[config.mk]
export PLATFORM = ihp-sg13g2
export DESIGN_NAME = decoder_poly_writer_flat
export DESIGN_NICKNAME = d
export VERILOG_FILES = /design/src/rtl/decoder_poly_writer_pkg.sv /design/src/rtl/decoder_poly_writer_if.sv /design/src/rtl/decoder_poly_writer_poly_count.sv /design/src/rtl/decoder_poly_writer.sv /design/src/flat_wrapper.sv
export SDC_FILE = /design/constraint.sdc
export NUM_CORES = 1
export LEC_CHECK = 0
export ABC_CLOCK_PERIOD_IN_PS = 1350
export BUFFER_PORTS_ARGS = -buffer_cell sg13g2_buf_2
export CORE_ASPECT_RATIO = 2
export CORE_UTILIZATION = 49
export CTS_CLUSTER_DIAMETER = 80
export CTS_CLUSTER_SIZE = 6
export DETAILED_ROUTE_END_ITERATION = 8
export PLACE_DENSITY = 0.93
export SETUP_SLACK_MARGIN = 0.4
export SYNTH_ARGS = -nofsm -noshare
export SYNTH_HDL_FRONTEND = slang
export SYNTH_SLANG_ARGS = --single-unit
[constraint.sdc]
create_clock -name clk -period 1.35 [get_ports clk]
set_input_delay 0.0675 -clock clk [delete_from_list [all_inputs] [get_ports clk]]
set_output_delay 0.0675 -clock clk [all_outputs]
set_load 0.01 [all_outputs]
[src/rtl/decoder_poly_writer_pkg.sv]
// decoder_poly_writer_pkg: shared widths, Dilithium constants, encode modes and FSM states
package decoder_poly_writer_pkg;
  localparam int COEFF_W = 23;
  localparam int OUTPUT_W = 4;
  localparam int POLY_IDX_W = 3;
  localparam int WORD_IDX_W = 6;
  localparam int BEAT_W = OUTPUT_W * COEFF_W;
  localparam int ADDR_W = POLY_IDX_W + WORD_IDX_W;
  localparam int WORDS_PER_POLY = 64;
  localparam logic [COEFF_W-1:0] DILITHIUM_Q = 23'd8380417;
  localparam logic [3:0] K_LVL2 = 4'd4;
  localparam logic [3:0] K_LVL3 = 4'd6;
  localparam logic [3:0] K_LVL5 = 4'd8;
  localparam logic [3:0] L_LVL2 = 4'd4;
  localparam logic [3:0] L_LVL3 = 4'd5;
  localparam logic [3:0] L_LVL5 = 4'd7;
  typedef enum logic [2:0] {
    ENCODE_T0 = 3'd0,
    ENCODE_T1 = 3'd1,
    ENCODE_S1 = 3'd2,
    ENCODE_S2 = 3'd3,
    ENCODE_W1 = 3'd4,
    ENCODE_Z  = 3'd5
  } encode_e;
  typedef enum logic [1:0] {IDLE, RUN, LAST} state_e;
endpackage

[src/rtl/decoder_poly_writer_if.sv]
// decoder_poly_writer_if: decoder beat stream in, polynomial RAM write port out
interface decoder_poly_writer_if;
  import decoder_poly_writer_pkg::*;
  logic [BEAT_W-1:0] samples;
  logic valid_i;
  logic ready_o;
  logic wr_en;
  logic [ADDR_W-1:0] wr_addr;
  logic [BEAT_W-1:0] wr_data;
  modport master (input samples, valid_i, output ready_o, wr_en, wr_addr, wr_data);
  modport slave (output samples, valid_i, input ready_o, wr_en, wr_addr, wr_data);
endinterface

[src/rtl/decoder_poly_writer_poly_count.sv]
// dpw_poly_count: decodes (sec_lvl, encode_mode) into polynomial count and legality
module dpw_poly_count
  import decoder_poly_writer_pkg::*;
(
  input  logic [2:0] sec_lvl,
  input  logic [2:0] encode_mode,
  output logic [3:0] n_poly,
  output logic       legal
);
  logic use_l;
  logic [3:0] k, l;
  always_comb begin
    use_l = encode_mode == ENCODE_S1 || encode_mode == ENCODE_Z;
    k = sec_lvl == 3'd2 ? K_LVL2 : sec_lvl == 3'd3 ? K_LVL3 : K_LVL5;
    l = sec_lvl == 3'd2 ? L_LVL2 : sec_lvl == 3'd3 ? L_LVL3 : L_LVL5;
    legal = sec_lvl inside {3'd2, 3'd3, 3'd5} && encode_mode <= ENCODE_Z;
    n_poly = legal ? (use_l ? l : k) : 4'd0;
  end
endmodule

[src/rtl/decoder_poly_writer.sv]
// decoder_poly_writer: writes decoder beats into polynomial RAM; DECODER_POLY_WRITER_RANGE_CHECK_EN adds range_err
module decoder_poly_writer
  import decoder_poly_writer_pkg::*;
(
  input  logic       clk,
  input  logic       rst,
  input  logic       start,
  input  logic       abort,
  input  logic [2:0] sec_lvl,
  input  logic [2:0] encode_mode,
  decoder_poly_writer_if.master bus,
  output logic       busy,
  output logic       done,
  output logic       cfg_err
`ifdef DECODER_POLY_WRITER_RANGE_CHECK_EN
  ,
  output logic       range_err
`endif
);
  state_e state, state_n;
  logic [3:0] n_poly_cfg, n_poly;
  logic legal, go, accept, last_beat;
  logic [POLY_IDX_W-1:0] poly_idx;
  logic [WORD_IDX_W-1:0] word_idx;

  dpw_poly_count u_count (.sec_lvl(sec_lvl), .encode_mode(encode_mode), .n_poly(n_poly_cfg), .legal(legal));

  assign bus.ready_o = state == RUN;
  assign busy = state != IDLE;
  assign done = state == LAST;
  assign go = state == IDLE && start && !abort;
  assign accept = bus.valid_i && bus.ready_o && !abort;
  assign last_beat = word_idx == WORD_IDX_W'(WORDS_PER_POLY - 1) && {1'b0, poly_idx} == n_poly - 4'd1;

  always_comb begin
    state_n = abort ? IDLE :
              go && legal ? RUN :
              accept && last_beat ? LAST :
              state == LAST ? IDLE : state;
  end

  always_ff @(posedge clk or negedge rst) begin
    if (!rst) begin
      state <= IDLE;
      n_poly <= '0;
      poly_idx <= '0;
      word_idx <= '0;
      cfg_err <= 1'b0;
      bus.wr_en <= 1'b0;
      bus.wr_addr <= '0;
      bus.wr_data <= '0;
    end else begin
      state <= state_n;
      cfg_err <= go && !legal;
      bus.wr_en <= accept;
      if (go && legal) begin
        n_poly <= n_poly_cfg;
        poly_idx <= '0;
        word_idx <= '0;
      end
      if (accept) begin
        bus.wr_addr <= {poly_idx, word_idx};
        bus.wr_data <= bus.samples;
        word_idx <= word_idx + 1'b1;
        if (&word_idx) poly_idx <= poly_idx + 1'b1;
      end
    end
  end

`ifdef DECODER_POLY_WRITER_RANGE_CHECK_EN
  logic over;
  always_comb begin
    over = 1'b0;
    for (int i = 0; i < OUTPUT_W; i++) over = over | (bus.samples[i*COEFF_W +: COEFF_W] >= DILITHIUM_Q);
  end
  always_ff @(posedge clk or negedge rst) begin
    if (!rst) range_err <= 1'b0;
    else if (go) range_err <= 1'b0;
    else if (accept && over) range_err <= 1'b1;
  end
`endif
endmodule

[src/flat_wrapper.sv]
// flat-port wrapper written by rule: the top's interface ports become plain ports
module decoder_poly_writer_flat import decoder_poly_writer_pkg::*;
  (clk, rst, start, abort, sec_lvl, encode_mode, busy, done, cfg_err, bus_samples, bus_valid_i, bus_ready_o, bus_wr_en, bus_wr_addr, bus_wr_data);
  decoder_poly_writer_if bus_i ();
  input  logic clk;
  input  logic rst;
  input  logic start;
  input  logic abort;
  input  logic [2:0] sec_lvl;
  input  logic [2:0] encode_mode;
  output logic busy;
  output logic done;
  output logic cfg_err;
  input wire logic [$bits(bus_i.samples)-1:0] bus_samples;
  input wire logic [$bits(bus_i.valid_i)-1:0] bus_valid_i;
  output wire logic [$bits(bus_i.ready_o)-1:0] bus_ready_o;
  output wire logic [$bits(bus_i.wr_en)-1:0] bus_wr_en;
  output wire logic [$bits(bus_i.wr_addr)-1:0] bus_wr_addr;
  output wire logic [$bits(bus_i.wr_data)-1:0] bus_wr_data;
  assign bus_i.samples = bus_samples;
  assign bus_i.valid_i = bus_valid_i;
  assign bus_ready_o = bus_i.ready_o;
  assign bus_wr_en = bus_i.wr_en;
  assign bus_wr_addr = bus_i.wr_addr;
  assign bus_wr_data = bus_i.wr_data;
  decoder_poly_writer u_core (.clk(clk), .rst(rst), .start(start), .abort(abort), .sec_lvl(sec_lvl), .encode_mode(encode_mode), .bus(bus_i), .busy(busy), .done(done), .cfg_err(cfg_err));
endmodule
==> flow_metrics.env, run 1 <==
export IMPL_placed_area_sq_um=10700
export IMPL_cts_root_buf="buf_8"
export IMPL_grt_use_metal3=0.148
export IMPL_stdcell_area_sq_um=14900
export IMPL_violations="max-fanout violations"
export IMPL_place_ws_ns=0.131
export IMPL_rr_startpoint="u_core.state[0]$_DFFE_PN0P_"
export IMPL_drive_gt1_frac=0.431
export IMPL_clock_skew_final_ns=0.00853
export IMPL_max_slew_margin_rel=0.890
export IMPL_rsz0062_at_grt="yes"
export IMPL_crit_start="u_core.state[0]$_DFFE_PN0P_"
export IMPL_timing_critical_path_from_type="register"
export IMPL_yosysWarningCount=1
export IMPL_criticalPathCategory="reg2reg"
export IMPL_ys_types=28
export IMPL_reg2regPathDepth=7
export IMPL_wl_per_cell_um=37.4
export IMPL_core_area_sq_um=16800
export IMPL_fmax_mhz=776
export IMPL_clock_tree_buffer_depth=3
export IMPL_clkSinkCount=118
export IMPL_crit_required_ns=1.58
export IMPL_wl_um=27800
export IMPL_drt_iter0_drc=378
export IMPL_yosysTopAreaCellShare=0.679
export IMPL_clk_pin_slew_ns=0.02
export IMPL_antenna_left=0
export IMPL_peakVddDrop_uv=8480
export IMPL_synth_area_sq_um=8520
export IMPL_die_area_sq_um=28400
export IMPL_fin_crit_ns=1.29
export IMPL_use_metal4=0.0111
export IMPL_worst_hold_slack_ns=0.100
export IMPL_fin_nets=837
export IMPL_antenna_found_initial=0
export IMPL_powerDensity_nw_per_um2=905
export IMPL_drt_pre_antenna_iters=5
export IMPL_start_util=0.507
export IMPL_io_pins=209
export IMPL_yosysSeqAreaShare=0.679
export IMPL_drv_slew=0
export IMPL_end_kind="register"
export IMPL_dp_cells=549
export IMPL_worst_path_max_fanout=6
export IMPL_drv_cap=0
export IMPL_utilization=0.884
export IMPL_yosys_area_top_type="dfrbpq_1"
export IMPL_crit_path_end="u_core.poly_idx[2]$_DFF_PN0_"
export IMPL_drv_fanout=1
export IMPL_num_rows=48
export IMPL_path_cells="nor2b_2 -> nand3b_1 -> inv_4 -> buf_16 -> nand4_1 -> nand3_1 -> o21ai_1"
export IMPL_setup_viol=0
export IMPL_critPathMaxStageDelay_ns=0.24
export IMPL_io_buffers=208
export IMPL_top_usage_layer="Metal2"
export IMPL_grt_max_degree=17
export IMPL_period_share=0.955
export IMPL_vias=4491
export IMPL_final_cells=743
export IMPL_synthTopCellsByCount="dfrbpq_1, mux2_1, o21ai_1"
export IMPL_gp_congestion=0.572
export IMPL_worstPathArrival_ns=1.52
export IMPL_status="finished, violations left"
export IMPL_grt_pass1_wl_um=37600
export IMPL_setup_ws_ns=0.0606
export IMPL_area_growth_pct=74.5
export IMPL_cts_buffers=49
export IMPL_n_antenna_cell=0
export IMPL_syn_avg_cell_area_sq_um=27.4
export IMPL_die_w_um=128
export IMPL_synthTopCellsByArea="dfrbpq_1, mux2_1, o21ai_1"
export IMPL_hold_class="in2reg"
export IMPL_synth_main_ff_cell="dfrbpq_1"
export IMPL_cts_tree="done"
export IMPL_clkLatencyLatePin_ns=0.36
export IMPL_grt_pass1_vias=4395
export IMPL_grt_overflow=0
export IMPL_hold_viol_final=0
export IMPL_track_usage=0.126
export IMPL_slowest_stage="nand4_1"
export IMPL_syn_inst=311
export IMPL_leakage_nw=331
export IMPL_synth_most_common_cell="dfrbpq_1"
export IMPL_worstMarginPinSlew_ns=0.276
export IMPL_power_mw=13.4
export IMPL_hpwlAfterDp_um=15100
export IMPL_grtUsagemetal2=0.369
export IMPL_synth_seq_cells=118
export IMPL_die_h_um=221
export IMPL_r2r_end="u_core.poly_idx[2]$_DFF_PN0_"
export IMPL_htreeDepth=5
export IMPL_synthesis_nets=414
export IMPL_avgViaCountPerCell=6.04
export IMPL_drc=0
export IMPL_fin_tns_setup_ns=0
export IMPL_r2r_slack_ns=0.06
export IMPL_taps=0
## critical path: cells and delay by family, from the launching register on
kind / cells / cell delay [ns]
AO/OA/AOI/OAI: 1 / 0.08
buffers and inverters: 2 / 0.17
flip-flops: 1 / 0.19
AND/OR/NAND/NOR: 4 / 0.71
## registers in the layout, indices dropped and copies added, names as in the netlist
signal              count
u_core.bus.wr_data     92
u_core.bus.wr_addr      9
u_core.word_idx         6
u_core.n_poly           4
u_core.poly_idx         3
u_core.state            2
u_core.bus.wr_en        1
u_core.cfg_err          1
## placed cells by master (no fill, tap or decap), drive strengths merged
cell type    count
o21ai           12
nand3            3
nor3             3
and3             2
a21o             3
a21oi           10
dlygate4sd2      1
or2              1
nand3b           4
dlygate4sd3     96
nor2b            7
buf            339
nor2             9
nand4            3
nand2            4
nand2b           4
xnor2            2
nor4             1
and2             2
a22oi            2
mux2           102
inv             15
dfrbpq         118
## worst min-delay path by stage
stage | from | endpoint | depth (start not counted)
2_1_floorplan | rst | u_core.bus.wr_addr[0]$_DFFE_PN0P_ | 0
3_3_place_gp | bus_samples[83] | u_core.bus.wr_data[83]$_DFFE_PN0P_ | 2
3_5_place_dp | bus_samples[63] | u_core.bus.wr_data[63]$_DFFE_PN0P_ | 2
4_1_cts | encode_mode[2] | u_core.n_poly[0]$_DFFE_PN0P_ | 4
5_1_grt | encode_mode[1] | u_core.cfg_err$_DFF_PN0_ | 3
6_report | encode_mode[1] | u_core.cfg_err$_DFF_PN0_ | 3
## what timing repair did
action	4_1_cts	5_1_grt
pin swaps	13	9
setup endpoints to repair	110	119
gates resized for setup	50	29
setup buffers	12	25
hold endpoints to repair	96	0
hold buffers	97	0
## power by group
| group | switching (mW) | internal [mW] | total, mW |
|---|---|---|---|
| sequential | 0.388 | 5.97 | 6.36 |
| combinational | 0.888 | 1.19 | 2.08 |
| clock | 1.48 | 3.54 | 5.01 |
## logic make-up after synthesis
logic type	synth area share
buffers and inverters	0.0224
DFF	0.679
xor gates and xnor gates	0.00341
and+or+nand+nor	0.0477
muxes	0.217
AOI/OAI and AO/OA	0.0305
## final cells by class
| class | instances | area [sq um] |
|---|---|---|
| Clock inverter | 10 | 54.4 |
| Inverter | 5 | 32.7 |
| Fill cell | 383 | 1950 |
| Sequential cell | 118 | 5790 |
| Timing Repair Buffer | 386 | 4880 |
| Clock buffer | 50 | 1510 |
| Multi-Input combinational cell | 174 | 2600 |
## layer usage
metal / share of wire / up-vias / wire length (um)
Metal5: 0 / - / 0
Metal4: 0.064 / 0 / 1790
Metal3: 0.34 / 211 / 9530
Metal2: 0.59 / 2212 / 16500
Metal1: - / 2068 / -
Note: power is estimated with default switching activity, not from simulation.
==> run 2, diff against run 1 <==
--- a/config.mk
+++ b/config.mk
@@ -12,7 +12,7 @@
 export CTS_CLUSTER_DIAMETER = 80
 export CTS_CLUSTER_SIZE = 6
 export DETAILED_ROUTE_END_ITERATION = 8
-export PLACE_DENSITY = 0.93
+export PLACE_DENSITY = 0.94
 export SETUP_SLACK_MARGIN = 0.4
 export SYNTH_ARGS = -nofsm -noshare
 export SYNTH_HDL_FRONTEND = slang
==> run 2 against run 1 <==
The flow finishes with violations (max-fanout violations, negative setup slack); routed wire length up 24%; die area unchanged; first-iteration DRC count is 31% higher; non-clock buffer count is 13 higher; largest power group unchanged; count of clock-buffer cells in the layout did not move; core utilization grew 2.7 points; combinational power up 5%.
==> flow_metrics.env, run 2 (synthesized netlist as in run 1, its figures left out) <==
export IMPL_worstMarginPinSlew_ns=0.363
export IMPL_p_sw_mw=3.09
export IMPL_drt_pre_antenna_iters=5
export IMPL_top_layer_used="Metal5"
export IMPL_die_h_um=221
export IMPL_cts_root_buf="buf_8"
export IMPL_wl_metal2_um=18700
export IMPL_drv_fanout=1
export IMPL_avgViaCountPerCell=6.77
export IMPL_power_frac_seq=0.466
export IMPL_taps=0
export IMPL_vias=5119
export IMPL_drt_iter0_drc=496
export IMPL_worst_path_max_fanout=6
export IMPL_fin_crit_ns=1.42
export IMPL_fill_cells=327
export IMPL_cts_buffers=49
export IMPL_criticalPathCategory="reg2reg"
export IMPL_critPathTopFamily="simple AND/OR/NAND/NOR gates"
export IMPL_dr_wl_metal3_um=11600
export IMPL_die_area_sq_um=28400
export IMPL_max_slew_margin_rel=0.855
export IMPL_violations="max-fanout violations, negative setup slack"
export IMPL_switching_share=0.224
export IMPL_wl_um=34500
export IMPL_largest_reg_flops=92
export IMPL_track_usage=0.148
export IMPL_clock_tree_buffer_depth=3
export IMPL_start_util=0.507
export IMPL_core_area_sq_um=16800
export IMPL_hold_viol_final=0
export IMPL_top_register="u_core.bus.wr_data"
export IMPL_grt_max_degree=17
export IMPL_rsz0062_at_grt="yes"
export IMPL_crit_buf_inv=4
export IMPL_wl_per_cell_um=45.7
export IMPL_internal_power_mw=10.7
export IMPL_clkLatencyLatePin_ns=0.38
export IMPL_grt_overflow=0
export IMPL_most_common_layout_cells="buf_2, dfrbpq_1, mux2_1"
export IMPL_n_antenna_cell=0
export IMPL_power_mw=13.8
export IMPL_path_cells="nor2b_2 -> buf_1 -> nand3b_1 -> buf_4 -> inv_8 -> buf_1 -> nand3_1 -> nor3_2 -> o21ai_1"
export IMPL_timing_critical_path_from_type="register"
export IMPL_reg_top3="u_core.bus.wr_data: 92 flops, u_core.bus.wr_addr: 9 flops, u_core.word_idx: 6 flops"
export IMPL_critPathMaxStageDelay_ns=0.19
export IMPL_slowest_stage="dfrbpq_2"
export IMPL_hold_class="in2async"
export IMPL_setup_ws_ns=-0.0672
export IMPL_hpwlAfterDp_um=15700
export IMPL_period_share=1.05
export IMPL_io_pins=209
export IMPL_clock_skew_final_ns=0.00987
export IMPL_final_common_cell="buf_2"
export IMPL_num_rows=48
export IMPL_drv_cap=0
export IMPL_leakage_nw=323
export IMPL_grt_pass1_vias=4832
export IMPL_worstPathArrival_ns=1.65
export IMPL_drv_slew=0
export IMPL_end_kind="register"
export IMPL_antenna_found_initial=0
export IMPL_grt_pass1_wl_um=43100
export IMPL_fmax_mhz=706
export IMPL_fin_nets=850
export IMPL_gp_congestion=0.587
export IMPL_status="finished, violations left"
export IMPL_die_w_um=128
export IMPL_crit_required_ns=1.58
export IMPL_fin_tns_setup_ns=-0.752
export IMPL_antenna_left=0
export IMPL_powerDensity_nw_per_um2=901
export IMPL_clkSinkCount=118
export IMPL_metal4_length_um=4230
export IMPL_cts_tree="done"
export IMPL_io_buffers=208
export IMPL_final_seq_area_sq_um=5790
export IMPL_area_growth_pct=79.8
export IMPL_clockPowerShare=0.376
export IMPL_cp_common_cell="buf_1"
export IMPL_drive_gt1_frac=0.434
export IMPL_peakVddDrop_uv=15100
export IMPL_htreeDepth=5
export IMPL_combinationalPowerShare=0.158
export IMPL_clk_pin_slew_ns=0.02
export IMPL_setup_viol=32
export IMPL_drc=0
export IMPL_multi_input_area_sq_um=2610
run 2: cell type report:
class,count,share of cell area
sequential,118,0.378
timing repair buffer,399,0.347
multi-input combinational,174,0.170
clock buffer,50,0.0987
inverter,5,0.00261
clock inverter,10,0.00355
run 2: final timing paths:
kind | startpoint | to | cells after the start | slack (ns)
min reg2reg | u_core.bus.wr_data[5]$_DFFE_PN0P_ | u_core.bus.wr_data[5]$_DFFE_PN0P_ | 1 | 0.32
min | rst | u_core.bus.wr_data[1]$_DFFE_PN0P_ | 2 | 0.06
max in group asynchronous | rst | u_core.poly_idx[0]$_DFF_PN0_ | 3 | 0.80
max | u_core.state[0]$_DFFE_PN0P_ | u_core.state[0]$_DFFE_PN0P_ | 9 | -0.07
min in group clk | sec_lvl[1] | u_core.n_poly[1]$_DFFE_PN0P_ | 5 | 0.08
max reg2reg | u_core.state[0]$_DFFE_PN0P_ | u_core.state[0]$_DFFE_PN0P_ | 9 | -0.07
run 2: metal layers:
metal	up-vias	GRT usage
Metal1	2091	-
Metal2	2591	0.421
Metal3	433	0.171
Metal4	4	0.0308
Metal5	-	0
run 2: per-stage QoR:
step,area (sq um),util,worst slack (ns),cells,hold slack (ns)
final,15300,0.911,-0.0672,756,0.0631
after global routing,15300,0.911,-0.131,756,0.0400
after CTS,14900,0.888,0.269,738,0.00771
after detailed placement,10700,0.634,0.000920,551,0.257
after global placement,10700,0.634,0.168,550,0.256
after floorplan,8590,-,0.356,311,0.165
run 2: power by group through the flow:
stage	clock network (mW)	logic [mW]	registers [mW]
4_1_cts	4.92	1.99	6.33
3_5_place_dp	0	1.72	6.34
6_report	5.18	2.18	6.44
2_1_floorplan	0	0.539	6.44
5_1_grt	5.34	2.29	6.49
3_3_place_gp	0	1.66	6.30
run 2: worst register-to-register path, stage delays in order (launching register included):
cell	delay [ns]
dfrbpq_2	0.19
nor2b_2	0.14
buf_1	0.11
nand3b_1	0.12
buf_4	0.12
inv_8	0.04
buf_1	0.07
nand3_1	0.16
nor3_2	0.19
o21ai_1	0.13
run 2: timing repair:
| item | 4_1_cts | 5_1_grt |
|---|---|---|
| pin swaps | 13 | 13 |
| setup buffers | 33 | 18 |
| setup endpoints to repair | 117 | 115 |
| hold buffers | 94 | 0 |
| hold endpoints to repair | 95 | 0 |
| gates resized for setup | 81 | 28 |
==> run 3, diff against run 2 <==
--- a/config.mk
+++ b/config.mk
@@ -5,15 +5,16 @@
 export SDC_FILE = /design/constraint.sdc
 export NUM_CORES = 1
 export LEC_CHECK = 0
-export ABC_CLOCK_PERIOD_IN_PS = 1350
+export ABC_CLOCK_PERIOD_IN_PS = 1800
 export BUFFER_PORTS_ARGS = -buffer_cell sg13g2_buf_2
 export CORE_ASPECT_RATIO = 2
-export CORE_UTILIZATION = 49
+export CORE_UTILIZATION = 52
 export CTS_CLUSTER_DIAMETER = 80
 export CTS_CLUSTER_SIZE = 6
 export DETAILED_ROUTE_END_ITERATION = 8
-export PLACE_DENSITY = 0.94
+export PLACE_DENSITY = 0.95
 export SETUP_SLACK_MARGIN = 0.4
+export SLEW_MARGIN = 5
 export SYNTH_ARGS = -nofsm -noshare
 export SYNTH_HDL_FRONTEND = slang
 export SYNTH_SLANG_ARGS = --single-unit
==> constraint.sdc (replaced) <==
create_clock -name clk -period 1.8 [get_ports clk]
set_input_delay 0.09 -clock clk [delete_from_list [all_inputs] [get_ports clk]]
set_output_delay 0.09 -clock clk [all_outputs]
set_load 0.01 [all_outputs]
==> run 3 against run 2 <==
The run ends with max-fanout violations unresolved; sequential cell count did not move; count of clock-buffer cells in the layout decreased by 1; global-route usage shrank 1.1 points; die area decreased by 4.5%; fmax decreased by 3.2%; power decreased by 27%; combinational power is 31% lower; cell area fell by 11%; sequential share of layout area increased by 4.5 points.
==> flow_metrics.env, run 3 (synthesized netlist as in run 1, its figures left out) <==
export IMPL_core_area_sq_um=15900
export IMPL_cts_root_buf="buf_8"
export IMPL_hp_start="start"
export IMPL_cts_buffers=49
export IMPL_die_h_um=216
export IMPL_gp_congestion=0.514
export IMPL_drv_cap=0
export IMPL_clock_skew_final_ns=0.0110
export IMPL_clkLatencyLatePin_ns=0.36
export IMPL_drive_gt1_frac=0.396
export IMPL_setup_ws_ns=0.336
export IMPL_die_area_sq_um=27100
export IMPL_peakVddDrop_uv=9280
export IMPL_worstPathArrival_ns=1.69
export IMPL_clkSinkCount=118
export IMPL_cts_tree="done"
export IMPL_hpwlAfterDp_um=16000
export IMPL_grt_overflow=0
export IMPL_drt_iter0_drc=430
export IMPL_vias=4567
export IMPL_period_share=0.813
export IMPL_io_pins=209
export IMPL_drc=0
export IMPL_crit_start="u_core.state[1]$_DFFE_PN0P_"
export IMPL_cp_common_cell="a21oi_1"
export IMPL_reg_top3="u_core.bus.wr_data: 92 flops, u_core.bus.wr_addr: 9 flops, u_core.word_idx: 6 flops"
export IMPL_critPathMaxStageDelay_ns=0.33
export IMPL_rsz0062_at_grt="yes"
export IMPL_placed_area_sq_um=10600
export IMPL_wl_per_cell_um=41.5
export IMPL_fin_crit_ns=1.46
export IMPL_num_rows=47
export IMPL_power_mw=10.1
export IMPL_track_usage=0.138
export IMPL_drv_slew=0
export IMPL_postCtsSetupBuffers=0
export IMPL_taps=0
export IMPL_stdcell_area_sq_um=13700
export IMPL_timing_critical_path_from_type="register"
export IMPL_avgViaCountPerCell=6.53
export IMPL_fin_tns_setup_ns=0
export IMPL_criticalPathCategory="reg2reg"
export IMPL_leakage_nw=323
export IMPL_place_ws_ns=0.437
export IMPL_worstMarginPinSlew_ns=0.337
export IMPL_fmax_mhz=683
export IMPL_powerDensity_nw_per_um2=740
export IMPL_crit_required_ns=2.03
export IMPL_antenna_left=0
export IMPL_drt_pre_antenna_iters=5
export IMPL_rr_startpoint="u_core.state[1]$_DFFE_PN0P_"
export IMPL_most_common_layout_cells="buf_2, dfrbpq_1, mux2_1"
export IMPL_top_register="u_core.bus.wr_data"
export IMPL_clock_tree_buffer_depth=3
export IMPL_largest_reg_flops=92
export IMPL_worst_hold_slack_ns=0.0238
export IMPL_worst_path_max_fanout=6
export IMPL_hold_viol_final=0
export IMPL_path_cells="or2_1 -> nor3_1 -> a21oi_1 -> nor2_1 -> a21oi_1"
export IMPL_htreeDepth=5
export IMPL_area_growth_pct=60.5
export IMPL_antenna_found_initial=0
export IMPL_setup_viol=0
export IMPL_max_slew_margin_rel=0.866
export IMPL_wl_um=29000
export IMPL_grt_pass1_wl_um=38500
export IMPL_fin_nets=794
export IMPL_die_w_um=125
export IMPL_end_kind="register"
export IMPL_status="finished, violations left"
export IMPL_final_common_cell="buf_2"
export IMPL_grt_max_degree=17
export IMPL_clk_pin_slew_ns=0.03
export IMPL_slowest_stage="a21oi_1"
export IMPL_drv_fanout=1
export IMPL_hold_class="in2reg"
export IMPL_grt_pass1_vias=4376
export IMPL_violations="max-fanout violations"
export IMPL_io_buffers=208
export IMPL_start_util=0.534
export IMPL_n_antenna_cell=0
run 3: cell types whose count changed in the layout (fill, tap and decap cells not counted), moves of 5 or more:
| cell | before | now |
|---|---|---|
| buf_2 | 218 | 223 |
| buf_1 | 49 | 26 |
| buf_8 | 46 | 33 |
| buf_16 | 41 | 16 |
| nor2_2 | 6 | 0 |
| nor2_1 | 3 | 9 |
run 3: critical path: cells and delay by family, from the launching register on:
family,cells,cell delay [ns]
compound gates,2,0.47
simple gates,3,0.64
flops,1,0.21
run 3: through the flow:
| stage | cells | utilization |
|---|---|---|
| 3_3_place_gp | 546 | 0.662 |
| 5_1_grt | 699 | 0.857 |
| 4_1_cts | 699 | 0.856 |
| 6_report | 699 | 0.857 |
| 2_1_floorplan | 311 | - |
| 3_5_place_dp | 546 | 0.662 |
run 3: power breakdown:
group | internal, mW | switching [mW] | total, mW
Sequential | 4.48 | 0.333 | 4.81
Clock | 2.65 | 1.15 | 3.80
Combinational | 0.831 | 0.678 | 1.51
Total | 7.95 | 2.16 | 10.1
run 3: area by class of cell:
class	instances	area, sq um
clock inverter	10	54.4
fill	376	2280
clock buffer	49	1500
timing repair buffer	343	3750
multi-input combinational	174	2550
sequential	118	5780
inverter	5	32.7
run 3: path summary, 6_finish.rpt:
check / to / slack [ns] / depth (start not counted)
worst max-delay path: u_core.word_idx[1]$_DFFE_PN0P_ / 0.34 / 5
worst min-delay path: u_core.cfg_err$_DFF_PN0_ / 0.02 / 4
worst max register to register: u_core.word_idx[1]$_DFFE_PN0P_ / 0.34 / 5
worst min register to register: u_core.n_poly[2]$_DFFE_PN0P_ / 0.31 / 2
max in group asynchronous: u_core.bus.wr_data[10]$_DFFE_PN0P_ / 1.14 / 4
min in group asynchronous: u_core.bus.wr_data[35]$_DFFE_PN0P_ / 0.13 / 2
run 3: routing by layer:
metal	part of all wire	GRT usage	wire [um]	vias to the layer above
Metal2	0.54	0.407	15700	2244
Metal1	-	-	-	1976
Metal3	0.35	0.160	10200	339
Metal4	0.11	0.0199	3160	8
Metal5	0.00083	0	24	-
run 3: repair_timing:
item / in CTS / in global routing
endpoints found under the setup margin: 0 / 76
hold endpoints to repair: 96 / 0
resized for setup: 0 / 11
hold buffers: 94 / 0
